`src/rtl/uart_rx_frame_unpack.sv`:
```
// uart_rx_frame_unpack: 8N1 UART receiver that unpacks each byte into eight 1-bit pixels (FF/00), MSB first, with frame counting and idle abort
module uart_rx_frame_unpack #(
    parameter int CLK_FREQ     = 100_000_000,
    parameter int BAUD         = 115200,
    parameter int FRAME_BYTES  = 5160,
    parameter int IDLE_TIMEOUT = 1_000_000
) (
    input  logic       clk,
    input  logic       reset,
    input  logic       rx,
    input  logic       pix_ready,
    output logic       pix_de,
    output logic [7:0] pix_data,
    output logic       frame_done,
    output logic       frame_abort,
    output logic       rx_err,
    output logic       overrun
);
    localparam int DIV_RAW = CLK_FREQ / (BAUD * 16);
    localparam int DIV     = DIV_RAW < 1 ? 1 : DIV_RAW;
    localparam int DW      = $clog2(DIV + 1);
    localparam int BW      = $clog2(FRAME_BYTES + 1);
    localparam int IW      = $clog2(IDLE_TIMEOUT + 1);

    typedef enum logic [1:0] {S_IDLE, S_START, S_DATA, S_STOP} state_t;

    state_t          r_state, w_state_nx;
    logic            r_rx_meta, r_rx_sync;
    logic [DW-1:0]   r_div;
    logic [3:0]      r_tcnt;
    logic [2:0]      r_bcnt;
    logic [7:0]      r_rx_shift;
    logic [7:0]      r_buf, r_sh;
    logic            r_buf_valid, r_buf_last, r_sh_valid, r_sh_last;
    logic [2:0]      r_idx;
    logic [BW-1:0]   r_byte_cnt;
    logic [IW-1:0]   r_idle;
    logic            w_tick, w_bit_sample, w_stop_sample, w_byte_done, w_frm_err;
    logic            w_hs, w_sh_free, w_load, w_timeout, w_last_byte;

    assign w_tick        = r_div == DW'(DIV - 1);
    assign w_bit_sample  = w_tick && r_tcnt == 4'd15;
    assign w_stop_sample = r_state == S_STOP && w_bit_sample;
    assign w_byte_done   = w_stop_sample && r_rx_sync;
    assign w_frm_err     = w_stop_sample && !r_rx_sync;
    assign w_hs          = r_sh_valid && pix_ready;
    assign w_sh_free     = !r_sh_valid || (w_hs && r_idx == 3'd7);
    assign w_load        = w_sh_free && r_buf_valid;
    assign w_last_byte   = r_byte_cnt == BW'(FRAME_BYTES - 1);
    assign w_timeout     = r_byte_cnt != '0 && r_idle == IW'(IDLE_TIMEOUT) && !w_byte_done;

    // Outputs are forced quiet while reset is asserted, even in its first cycle
    assign pix_de      = !reset && r_sh_valid;
    assign pix_data    = {8{!reset && r_sh_valid && r_sh[7]}};
    assign frame_done  = !reset && w_hs && r_idx == 3'd7 && r_sh_last;
    assign frame_abort = !reset && w_timeout;
    assign rx_err      = !reset && w_frm_err;
    assign overrun     = !reset && w_byte_done && r_buf_valid;

    // Input synchronizer and free-running 16x oversample tick divider
    always_ff @(posedge clk) begin
        if (reset) begin
            r_rx_meta <= 1'b1;
            r_rx_sync <= 1'b1;
            r_div     <= '0;
        end else begin
            r_rx_meta <= rx;
            r_rx_sync <= r_rx_meta;
            r_div     <= w_tick ? '0 : r_div + DW'(1);
        end
    end

    // Receiver state register
    always_ff @(posedge clk) begin
        if (reset) r_state <= S_IDLE;
        else r_state <= w_state_nx;
    end

    // Receiver next-state: start is re-checked mid-bit so short glitches fall back to idle
    always_comb begin
        w_state_nx = r_state;
        case (r_state)
            S_IDLE:  if (!r_rx_sync) w_state_nx = S_START;
            S_START: if (w_tick && r_tcnt == 4'd7) w_state_nx = r_rx_sync ? S_IDLE : S_DATA;
            S_DATA:  if (w_bit_sample && r_bcnt == 3'd7) w_state_nx = S_STOP;
            S_STOP:  if (w_bit_sample) w_state_nx = S_IDLE;
            default: w_state_nx = S_IDLE;
        endcase
    end

    // Tick/bit counters restart on every state change; data shifts in LSB first
    always_ff @(posedge clk) begin
        if (reset) begin
            r_tcnt     <= '0;
            r_bcnt     <= '0;
            r_rx_shift <= '0;
        end else begin
            r_tcnt <= (r_state == S_IDLE || w_state_nx != r_state) ? 4'd0 : w_tick ? r_tcnt + 4'd1 : r_tcnt;
            r_bcnt <= r_state == S_IDLE ? 3'd0 : (r_state == S_DATA && w_bit_sample) ? r_bcnt + 3'd1 : r_bcnt;
            if (r_state == S_DATA && w_bit_sample) r_rx_shift <= {r_rx_sync, r_rx_shift[7:1]};
        end
    end

    // Holding buffer, byte counter and pixel unpack shifter; timeout flushes like reset
    always_ff @(posedge clk) begin
        if (reset || w_timeout) begin
            r_buf       <= '0;
            r_buf_valid <= 1'b0;
            r_buf_last  <= 1'b0;
            r_sh        <= '0;
            r_sh_valid  <= 1'b0;
            r_sh_last   <= 1'b0;
            r_idx       <= '0;
            r_byte_cnt  <= '0;
        end else begin
            if (w_byte_done && !r_buf_valid) begin
                r_buf       <= r_rx_shift;
                r_buf_valid <= 1'b1;
                r_buf_last  <= w_last_byte;
                r_byte_cnt  <= w_last_byte ? '0 : r_byte_cnt + BW'(1);
            end else if (w_load) begin
                r_buf_valid <= 1'b0;
            end
            if (w_load) begin
                r_sh       <= r_buf;
                r_sh_last  <= r_buf_last;
                r_sh_valid <= 1'b1;
                r_idx      <= '0;
            end else if (w_hs) begin
                r_sh       <= {r_sh[6:0], 1'b0};
                r_idx      <= r_idx + 3'd1;
                r_sh_valid <= r_idx != 3'd7;
            end
        end
    end

    // Idle counter runs only inside a partial frame and restarts on every received byte
    always_ff @(posedge clk) begin
        if (reset || w_byte_done || w_timeout) r_idle <= '0;
        else if (r_byte_cnt != '0) r_idle <= r_idle + IW'(1);
    end
endmodule

```
`config.mk`:
```
export PLATFORM = asap7
export DESIGN_NAME = uart_rx_frame_unpack
export DESIGN_NICKNAME = d
export VERILOG_FILES = /design/src/rtl/uart_rx_frame_unpack.sv
export SDC_FILE = /design/constraint.sdc
export NUM_CORES = 1
export LEC_CHECK = 0
export ABC_AREA = 1
export ABC_CLOCK_PERIOD_IN_PS = 500
export BUFFER_PORTS_ARGS = -buffer_cell BUFx4_ASAP7_75t_R
export CAP_MARGIN = 20
export CORE_MARGIN = 0.5
export CORE_UTILIZATION = 59
export CORNER = WC
export DETAILED_ROUTE_END_ITERATION = 10
export GPL_ROUTABILITY_DRIVEN = 1
export HOLD_SLACK_MARGIN = 6.0
export PLACE_DENSITY = 0.85
export SLEW_MARGIN = 5
export SYNTH_ARGS = -nofsm -noshare
export SYNTH_HDL_FRONTEND = slang
export SYNTH_SLANG_ARGS = --single-unit
```
`constraint.sdc`:
```
# times in ps, capacitances in fF
create_clock -name clk -period 500 [get_ports clk]
set_input_delay 125 -clock clk [delete_from_list [all_inputs] [get_ports clk]]
set_output_delay 125 -clock clk [all_outputs]
set_load 2 [all_outputs]
```
Yosys cells after proc, flatten, opt, wreduce, memory -nomap -nowiden

Index checks and enable logic that the tools add are counted.

Eq/ne operators: 12
Add/sub/neg operators: 6
Reductions and logical operators: 40
Mux-type cells: 13

Operator list:

| kind                                                            | number |
|---|---|
| 1-bit logical AND                                               | 22 |
| 20-bit by 1-bit adder with 20-bit output, second input constant | 1 |
| 20-bit == test, second input constant                           | 1 |
| 8-bit two-way mux                                               | 2 |
| 13-bit by 1-bit adder with 13-bit output, second input constant | 1 |
| 13-bit == test, second input constant                           | 1 |
| 13-bit two-way mux                                              | 1 |
| 13-bit nonzero test                                             | 1 |
| 2-bit two-way mux                                               | 5 |
| 2-bit case mux with 4 select lines                              | 1 |
| 2-bit OR reduction                                              | 4 |
| 3-bit by 1-bit adder with 3-bit output, second input constant   | 2 |
| 6-bit by 1-bit adder with 6-bit output, second input constant   | 1 |
| 3-bit == test, second input constant                            | 2 |
| 6-bit == test, second input constant                            | 1 |
| 1-bit logical NOT                                               | 5 |
| 1-bit logical OR                                                | 5 |
| 4-bit by 1-bit adder with 4-bit output, second input constant   | 1 |
| 2-bit == test, second input constant                            | 2 |
| 4-bit by 3-bit == test with 1-bit output, second input constant | 1 |
| 4-bit == test, second input constant                            | 1 |
| 1-bit two-way mux                                               | 4 |
| 2-bit nonzero test                                              | 2 |
| 3-bit inequality test, second input constant                    | 1 |
| 3 further kinds                                                 | 3 |

Word-level logic and storage cells: 87
Register bits: 81
Output and inout port bits: 13
Bits of input ports: 4

Logic depth before layout (Yosys ltp)

Gate-level depths: netlist of run 1.

Word-level depth: 8
Mapped depth: 11
Gate-level depth less buffers: 10

Least setup slack after synthesis of run 1

Ideal clock, no wire load.

Path kind: in2reg
Start point: in pix_ready
End point: reg r_sh_last
Data arrival time: 451.4 ps
Library setup time: 8.7 ps
Cell stages on the path: 11
Setup slack: 39.9 ps
Cell sequence: INVx1 > NOR2x1 > NAND2x1 > NOR2x1 > NAND2x1 > AO21x1 > BUFx2 > BUFx3 > NOR2x1 > AO21x1 > AND2x2

Cells in the longest elaborated chain, start to end: 4

Ends and longest elaborated chain:

| what                 | RTL line | source |
|---|---|---|
| from (decl)          | 11       | `input logic pix_ready,` |
| 1-bit logical AND    | 46       | `assign w_hs = r_sh_valid && pix_ready;` |
| 1-bit logical AND    | 47       | `assign w_sh_free = !r_sh_valid \|\| (w_hs && r_idx == 3'd7);` |
| 1-bit logical OR     | 47       |  |
| 1-bit logical AND    | 48       | `assign w_load = w_sh_free && r_buf_valid;` |
| to (signal assigned) | 126      | `r_sh_last <= r_buf_last;` |
| to (decl)            | 34       | `logic r_buf_valid, r_buf_last, r_sh_valid, r_sh_last;` |

Every way passes these cells.
A chain may end at the register's enable or synchronous reset.

Worst setup path in the final report of run 1

Start point: reg r_tcnt[1]
End point: out rx_err

Cells in the longest elaborated chain, start to end: 5

Ends and longest elaborated chain:

| what                   | RTL line | source |
|---|---|---|
| from (decl)            | 30       | `logic [3:0] r_tcnt;` |
| from (signal assigned) | 98       | `r_tcnt <= (r_state == S_IDLE \|\| w_state_nx != r_state) ? 4'd0 : w_tick ? r_tcnt + 4'd1 : r_tcnt;` |
| 4-bit == test          | 42       | `assign w_bit_sample = w_tick && r_tcnt == 4'd15;` |
| 1-bit logical AND      | 42       |  |
| 1-bit logical AND      | 43       | `assign w_stop_sample = r_state == S_STOP && w_bit_sample;` |
| 1-bit logical AND      | 45       | `assign w_frm_err = w_stop_sample && !r_rx_sync;` |
| 1-bit logical AND      | 57       | `assign rx_err = !reset && w_frm_err;` |
| to (decl)              | 16       | `output logic rx_err,` |

Every way passes these cells.

==> impl_results.md, run 1 <==
- Startpoint type of the worst setup path: register
- Netlist area before placement: 65.1 sq um
- Failing checks: negative setup slack
- Sequential element share of the synthesized area: 36.3%
- Post-layout instance area: 74.6 sq um
- Slew Viols, Final: 0
- Number of I/O pins: 17
- Fmax: 1720 MHz
- Crit path DAT: 457 ps
- Crit path from: r_tcnt[1]
- Peak supply drop: 0.00205 V
- Async set-or-reset flop fraction in the synthesized netlist: 0%
- DIE AREA: 132 sq um
- Critical R2R Launch: r_tcnt[1]
- Seq pwr share: 52.1%
- Comb power frac: 3.3%
- Crit end category: primary output
- Largest net degree at the start of global routing: 29
- Vias in the first global route: 4119
- ANT nets after route: 0
- Commonest non-fill, non-tap cell in the layout: DFFHQNx1
- GP Congestion: 0.532
- Setup violators final: 5
- Routed wire length per instance: 1.58 microns
- Most frequent cells in the layout: 81 x DFFHQNx1, 71 x INVx1, 62 x NOR2x1
- Post-route insts no fill: 663
- IO Port Bufs: 16
- HPWL Detailed: 735 microns
- Crit share post-route: 116%
- Num CTS Buffers: 9
- Area after DPL: 69.2 sq um
- HP Class: in2reg
- Antenna cells: 0
- Die H: 11.5 microns
- Ys Warns: 1
- GR Overflow Total: 0
- Clock Tree Buf Depth: 2
- RSZ-0062 raised after global routing: true
- Min cycle time layout: 582 ps
- Largest area contributor in the netlist: DFFHQNx1
- First-pass GRT wire length: 1770 microns
- Switching part of the total: 22.2%
- Post-synthesis cell type count: 33
- Syn Area/Cell: 0.125 sq um
- Worst-Skew Late Latency: 107 ps
- Clock slew at reported path FFs: 68 ps
- Clock Root Buffer: BUFx2
- CP Class: reg2out
- Dpl ws: 16.9 ps
- Area contributors post-synth: DFFHQNx1 36%, NOR2x1 8.5%, NAND2x1 7.5%
- Leakage dissipation: 1050 nW
- Starting Density: 60.9%
- Slew @ Worst Pin: 111 ps
- Dpl cells: 617
- Net Sw Power: 0.0647 mW
- Power per cell area: 3900 nW/um^2
- Clk network pwr share: 44.6%
- Hold Violations, Final: 0
- Syn_nets: 523
- DIE WIDTH: 11.5 microns
- CTS tree: done
- Cells after Synth: 519
- Area Growth Syn to Fin: 14.7%
- Core Util, Final: 69.8%
- Worst endpoint required time: 375 ps
- Worst Hold Launch: reset
- Drt first pass iters: 5
- H-tree Lvls: 3
- Routed Wire Length: 1050 microns
- DRT iter0 DRCs: 60
- Final Net Count: 586
- Yosys top cell area share: 36.3%
- Global Route Usage Sum: 10.1%
- PnR worst setup slack: -82.0 ps
- FP Rows: 38
- Max cap viols: 0
- Via density: 6.49
- Most used DFF post-synth: DFFHQNx1
- Outcome: finished, violations left
- Critical Path Fanout Max: 2
- Residual DRC: 0
- #FFs+latches synth: 81
- Layout cell share with drive strength beyond 1: 30.5%
- DR vias: 4302
- Int Pwr: 0.225 mW
- Total power: 0.291 mW
- Clock skew: 11.8 ps
- Slew headroom: 65.3%
- Core area: 107 sq um
- Num Clock Sinks: 81
-- cell type report --
cell class	instances	area, sq um
multi-input cells	338	36.1
fillers	487	32.3
flip-flops and latches	81	23.6
repair buffers	74	6.43
inverters	78	3.53
well taps	76	2.22
clock buffers	13	2.17
clock inverters	3	0.539
-- state kept, by name, indices dropped and copies added (netlist names), 2 cells and up --
register	count
r_byte_cnt	13
r_sh	8
r_rx_shift	8
r_div	6
r_bcnt	3
r_tcnt	4
r_state	2
r_idx	3
r_idle	20
r_buf	8
-- critical path, stage by stage, from the launching register on --
cell,delay [ps]
DFFHQNx1,97
INVx1,28
AND3x1,49
AND3x4,47
BUFx2,31
AND2x2,28
AND3x1,40
BUFx4f,31
-- power by group through the flow --
stage | Clock (mW) | Sequential (mW) | Combinational, mW
2_1_floorplan | 0 | 0.158 | 0.00790
3_3_place_gp | 0 | 0.158 | 0.00932
3_5_place_dp | 0 | 0.158 | 0.00939
4_1_cts | 0.130 | 0.152 | 0.00971
5_1_grt | 0.135 | 0.152 | 0.0101
6_report | 0.130 | 0.152 | 0.00972
-- Yosys cell counts (all sizes together) (7+ instances only) --
cell    count
AND2       21
AND3       35
AND4        8
AO21       18
AOI21      19
AOI211     16
BUF        23
DFFHQN     81
INV        78
NAND2      57
NOR2       68
NOR3       14
OA21       29
OAI21      19
OR3         7
XOR2       12
-- cells by family (layout without fill, tap and decap cells) --
group	count (synthesis)	count (layout)	synth area share, %
AO/OA/AOI/OAI	102	102	18.3
XOR/XNOR	13	13	3.20
buffers and inverters	101	168	8.69
flip-flops	81	81	36.3
AND/OR/NAND/NOR	222	223	33.5
-- metrics by stage --
stage               setup TNS (ps)  hold slack, ps
finish                        -335            41.3
global route                  -423            30.2
floorplan                        0            67.4
CTS                           -214            39.1
global placement                 0            68.9
detailed placement               0            70.0
-- path summary, 6_finish.rpt --
kind,endpoint,slack [ps],depth (start not counted)
max,rx_err,-82,7
min,r_state[0],41,2
max reg2reg,r_tcnt[2],-49,16
min reg2reg,r_rx_sync,68,1
-- per-layer routing --
layer	routed length, microns	GRT usage (%)
M2	399	22.2
M4	61	2.84
M3	565	21.3
M5	21	2.88
M6	0	0
M7	0	0
-- what timing repair did --
action / in CTS / in global routing
setup endpoints to repair: 4 / 24
gates resized for setup: 9 / 11
hold buffers: 0 / 0
pin swaps: 4 / 6
cloned: 0 / 1
endpoints found under the hold margin: 0 / 0
setup buffers: 24 / 5
No activity file was read; power rests on OpenSTA's default activity.
==> run 2: changes to the inputs <==
--- a/config.mk
+++ b/config.mk
@@ -16,6 +16,7 @@
 export GPL_ROUTABILITY_DRIVEN = 1
 export HOLD_SLACK_MARGIN = 6.0
 export PLACE_DENSITY = 0.85
+export SETUP_SLACK_MARGIN = 30.0
 export SLEW_MARGIN = 5
 export SYNTH_ARGS = -nofsm -noshare
 export SYNTH_HDL_FRONTEND = slang
==> run 2 against run 1 <==
Against the previous run: the flow still finishes with violations (negative setup slack); critical path depth is 1 higher; die area is the same; clock power is essentially flat; final area is 2.4% higher; via count is 3.1% higher; worst setup slack gained 5.4 ps; utilization grew 1.7 points; largest power group unchanged; highest routed layer unchanged.
==> impl_results.md, run 2 (synthesis gave the netlist of run 1 again) <==
- Clock Tree Buf Depth: 2
- Post-route insts no fill: 677
- Dpl ws: 16.9 ps
- ANT nets after route: 0
- Die H: 11.5 microns
- Via density: 6.55
- Core Util, Final: 71.5%
- Int Pwr: 0.226 mW
- Drt first pass iters: 2
- Failing checks: negative setup slack
- Most flops, register: r_idle
- Worst endpoint required time: 375 ps
- H-tree Lvls: 3
- HPWL Detailed: 735 microns
- DIE AREA: 132 sq um
- Routed wire length per instance: 1.68 microns
- Clk network pwr share: 44.3%
- Clock Root Buffer: BUFx2
- Slew Viols, Final: 0
- Crit end category: primary output
- Regs by FF count: r_idle x20, r_byte_cnt x13
- Layout fillers: 458
- CP Class: reg2out
- Critical Path Fanout Max: 4
- Slew @ Worst Pin: 113 ps
- Crit share post-route: 115%
- Comb power frac: 3.9%
- FP Rows: 38
- Core area: 107 sq um
- Number of I/O pins: 17
- Global Route Usage Sum: 10.2%
- Peak supply drop: 0.00218 V
- Hold Violations, Final: 0
- Worst-Skew Late Latency: 105 ps
- Largest net degree at the start of global routing: 17
- HP Class: in2reg
- Num Clock Sinks: 81
- PnR worst setup slack: -76.7 ps
- Slew headroom: 64.7%
- GP Congestion: 0.532
- Area Growth Syn to Fin: 17.5%
- Seq pwr share: 51.8%
- Antenna cells: 0
- IO Port Bufs: 16
- Max cap viols: 0
- Clock slew at reported path FFs: 66 ps
- Sum Neg Setup Slack: -258 ps
- First-pass GRT wire length: 1800 microns
- Leakage dissipation: 1100 nW
- Routed Wire Length: 1140 microns
- RSZ-0062 raised after global routing: true
- Power per cell area: 3830 nW/um^2
- Vias in the first global route: 4181
- GR Overflow Total: 0
- Crit path DAT: 452 ps
- DIE WIDTH: 11.5 microns
- CTS tree: done
- Min cycle time layout: 577 ps
- Outcome: finished, violations left
- DRT iter0 DRCs: 74
- Num CTS Buffers: 9
- Clock skew: 10.4 ps
- Switching part of the total: 22.2%
- Dpl cells: 617
- Starting Density: 60.9%
- Layout cell share with drive strength beyond 1: 32.6%
- Max reg flops: 20
- DR vias: 4434
- Net Sw Power: 0.0650 mW
- CTS Hold Bufs: 0
- Startpoint type of the worst setup path: register
- Most frequent cells in the layout: 81 x DFFHQNx1, 70 x INVx1, 62 x NOR2x1, 62 x BUFx2, 55 x NAND2x1
- Final Net Count: 600
- Setup violators final: 6
- Residual DRC: 0
- Commonest non-fill, non-tap cell in the layout: DFFHQNx1
- Fmax: 1730 MHz
==> run 2: routing by layer <==
metal  routed length, microns  global-route usage, %  up-vias
M6                          0                      0        0
M5                         21                   2.78        0
M3                        620                   21.9      206
M7                          0                      0        -
M1                          -                      -     1817
M4                         78                   2.39       29
M2                        420                   22.7     2382
==> run 2: final cells by class <==
| class | count | area, sq um | share of cell area [%] |
|---|---|---|---|
| Tap cell | 76 | 2.22 | 2.90 |
| Timing Repair Buffer | 88 | 8.15 | 10.7 |
| Inverter | 78 | 3.56 | 4.65 |
| Clock buffer | 13 | 2.17 | 2.84 |
| Sequential cell | 81 | 23.6 | 30.9 |
| Clock inverter | 3 | 0.539 | 0.706 |
| Multi-Input combinational cell | 338 | 36.2 | 47.3 |
==> run 2: worst max-delay path, cell delays in order (launching register included) <==
cell,delay (ps)
DFFHQNx1,99
INVx1,27
AND3x1,47
AND3x4,46
NAND3x2,20
NOR2x2,25
NOR2x1,23
AND2x2,35
BUFx6f,27
==> run 2: repair_timing <==
action / in CTS / in global routing
resized for setup: 22 / 23
setup endpoints to repair: 43 / 63
gates cloned: 2 / 3
pin swaps: 12 / 8
setup buffers: 28 / 11
==> run 2: metrics by stage <==
step / cell area, sq um / power [mW] / hold slack (ps)
3_5_place_dp: 69.2 / 0.167 / 70.0
5_1_grt: 76.4 / 0.299 / 31.0
4_1_cts: 74.7 / 0.292 / 39.1
3_3_place_gp: 69.2 / 0.167 / 68.9
2_1_floorplan: 65.1 / 0.166 / 67.4
6_report: 76.4 / 0.293 / 43.8
==> run 2: power by group through the flow <==
| stage | Clock (mW) | Sequential, mW | Combinational [mW] |
|---|---|---|---|
| after floorplan | 0 | 0.158 | 0.00790 |
| after global placement | 0 | 0.158 | 0.00932 |
| after detailed placement | 0 | 0.158 | 0.00939 |
| after CTS | 0.130 | 0.152 | 0.0101 |
| after global routing | 0.136 | 0.152 | 0.0118 |
| final | 0.130 | 0.152 | 0.0114 |
==> run 2: final timing paths <==
check             from          end  slack (ps)  cells past startpoint
max          r_tcnt[1]  frame_abort         -77                      8
min              reset   r_state[0]          44                      2
max reg2reg  r_tcnt[1]    r_tcnt[2]         -17                     15
min reg2reg  r_rx_meta    r_rx_sync          69                      1
==> run 3: changes to the inputs <==
--- a/config.mk
+++ b/config.mk
@@ -6,7 +6,7 @@
 export NUM_CORES = 1
 export LEC_CHECK = 0
 export ABC_AREA = 1
-export ABC_CLOCK_PERIOD_IN_PS = 500
+export ABC_CLOCK_PERIOD_IN_PS = 611
 export BUFFER_PORTS_ARGS = -buffer_cell BUFx4_ASAP7_75t_R
 export CAP_MARGIN = 20
 export CORE_MARGIN = 0.5
==> constraint.sdc (replaced) <==
# times in ps, capacitances in fF
create_clock -name clk -period 611 [get_ports clk]
set_input_delay 152.75 -clock clk [delete_from_list [all_inputs] [get_ports clk]]
set_output_delay 152.75 -clock clk [all_outputs]
set_load 2 [all_outputs]
==> run 3 against run 2 <==
Against the previous run: the run now ends clean; worst setup slack improved by 91 ps; final area down 6.2%; hold slack gained 24 ps; critical path depth is 1 lower; power is 26% lower; flip-flop and latch count did not move; clock power down 36%; clock skew grew 0.27 ps; routed wire length fell by 14%; largest cell class unchanged.
==> impl_results.md, run 3 (synthesis gave the netlist of run 1 again) <==
- RSZ-0062 raised after global routing: true
- Clock Tree Buf Depth: 2
- Global Route Usage Sum: 9.56%
- Slew @ Worst Pin: 223 ps
- IO Port Bufs: 16
- Num CTS Buffers: 9
- Crit path DAT: 443 ps
- Clock skew: 10.7 ps
- Core area: 107 sq um
- Max reg flops: 20
- CTS tree: done
- H-tree Lvls: 3
- Antenna cells: 0
- Clk network pwr share: 38.6%
- Max cap viols: 0
- HP Class: reg2reg
- Fmax: 1680 MHz
- Worst setup path end: frame_abort
- CTS Hold Bufs: 0
- Die H: 11.5 microns
- Min cycle time layout: 596 ps
- Grt peak-use layer: M2
- Routed M4 length: 65 microns
- PnR worst setup slack: 14.8 ps
- FP Rows: 38
- Outcome: finished, final reports clean
- DRT iter0 DRCs: 53
- GR Layer Usage M3: 19.2%
- Hold Violations, Final: 0
- Clock Root Buffer: BUFx2
- Switching part of the total: 23.3%
- CP Class: reg2out
- Setup violators final: 0
- Drt first pass iters: 2
- Comb power frac: 3.7%
- Slew Viols, Final: 0
- Crit path cell chain: NOR2x2, AND4x2, NAND3x2, NOR2x2, NOR2x1, AND2x2, BUFx6f
- Commonest non-fill, non-tap cell in the layout: DFFHQNx1
- Regs by FF count: r_idle x20, r_byte_cnt x13
- Peak supply drop: 0.00154 V
- M2 Use GR: 22.3%
- M3 wire length: 501 microns
- Num Clock Sinks: 81
- Post-route insts no fill: 635
- Slowest-stage cell, CP: DFFHQNx1
- Number of I/O pins: 17
- Crit share post-route: 97.6%
- Final Net Count: 559
- Crit end category: primary output
- Crit path from: r_div[0]
- Post-layout instance area: 71.7 sq um
- Flop-to-flop setup slack: 89 ps
- Reg2reg end: r_idle[9]
- Startpoint type of the worst setup path: register
- Routed wire length per instance: 1.55 microns
- Crit-path max cell delay: 117 ps
- Hold Slack: 68.0 ps
- Int Pwr: 0.164 mW
- GP Congestion: 0.562
- First-pass GRT wire length: 1700 microns
- R2r worst-path depth: 9
- DR vias: 4200
- Dpl cells: 595
- Residual DRC: 0
- Net Sw Power: 0.0502 mW
- ANT nets after route: 0
- HPWL Detailed: 706 microns
- Most frequent cells in the layout: 81 x DFFHQNx1, 69 x INVx1, 62 x NOR2x1
- Vias in the first global route: 3946
- Leakage dissipation: 966 nW
- Via density: 6.61
- Slew headroom: 30.4%
- Routed Wire Length: 985 microns
- Area Growth Syn to Fin: 10.1%
- Most flops, register: r_idle
- Most common cell on crit path: NOR2x2
- Largest net degree at the start of global routing: 24
- Dpl ws: 68.2 ps
- Routing usage on M4: 2.51%
- DIE WIDTH: 11.5 microns
- Area after DPL: 67.4 sq um
- Worst-Skew Late Latency: 103 ps
- Layout cell share with drive strength beyond 1: 27.2%
- Worst endpoint required time: 458 ps
- Critical R2R Launch: r_byte_cnt[11]
- DIE AREA: 132 sq um
- Clock slew at reported path FFs: 65 ps
- GR Overflow Total: 0
- DRT M2 WL: 396 microns
- Seq pwr share: 57.7%
- Power per cell area: 3000 nW/um^2
- Starting Density: 60.9%
- Critical Path Fanout Max: 4
==> run 3: cell type report <==
cell class | instances | area [sq um]
multi-input cells | 337 | 36.0
fillers | 518 | 35.3
flip-flops and latches | 81 | 23.6
repair buffers | 48 | 4.20
inverters | 78 | 3.56
well taps | 76 | 2.22
clock buffers | 12 | 1.50
clock inverters | 3 | 0.525
==> run 3: repair_timing <==
item                       4_1_cts  5_1_grt
resized for setup               13        1
pin swaps                        3        2
setup buffers                   16        9
setup endpoints to repair        3        4
==> run 3: worst min path at each step <==
stage | cells after the start | to | from
floorplan | 1 | r_rx_sync | r_rx_meta
global placement | 1 | r_rx_sync | r_rx_meta
detailed placement | 1 | r_rx_sync | r_rx_meta
CTS | 1 | r_rx_sync | r_rx_meta
global route | 2 | r_state[0] | reset
finish | 1 | r_rx_sync | r_rx_meta
==> run 3: critical path: cells and delay by family, from the launching register on <==
kind / cells / cell delay, ps
simple gates: 6 / 194
buf+inv: 1 / 27
flops: 1 / 117
==> run 3: per-layer routing <==
layer,up-vias,part of all wire (%)
M5,0,2.1
M7,-,0
M4,30,6.6
M2,2267,40
M6,0,0
M1,1734,-
M3,169,51
==> run 3: metrics by stage <==
step	setup TNS, ps	util (%)	total power, mW
after global placement	0	63.0	0.137
after CTS	0	66.4	0.215
after floorplan	0	-	0.136
final	0	67.0	0.215
after detailed placement	0	63.0	0.137
after global routing	-10.8	67.0	0.220
==> run 3: power by group through the flow <==
| stage | registers [mW] | logic [mW] | clock network (mW) |
|---|---|---|---|
| after floorplan | 0.129 | 0.00659 | 0 |
| after global placement | 0.129 | 0.00718 | 0 |
| after detailed placement | 0.129 | 0.00724 | 0 |
| after CTS | 0.124 | 0.00745 | 0.0835 |
| after global routing | 0.124 | 0.00829 | 0.0870 |
| final | 0.124 | 0.00796 | 0.0829 |
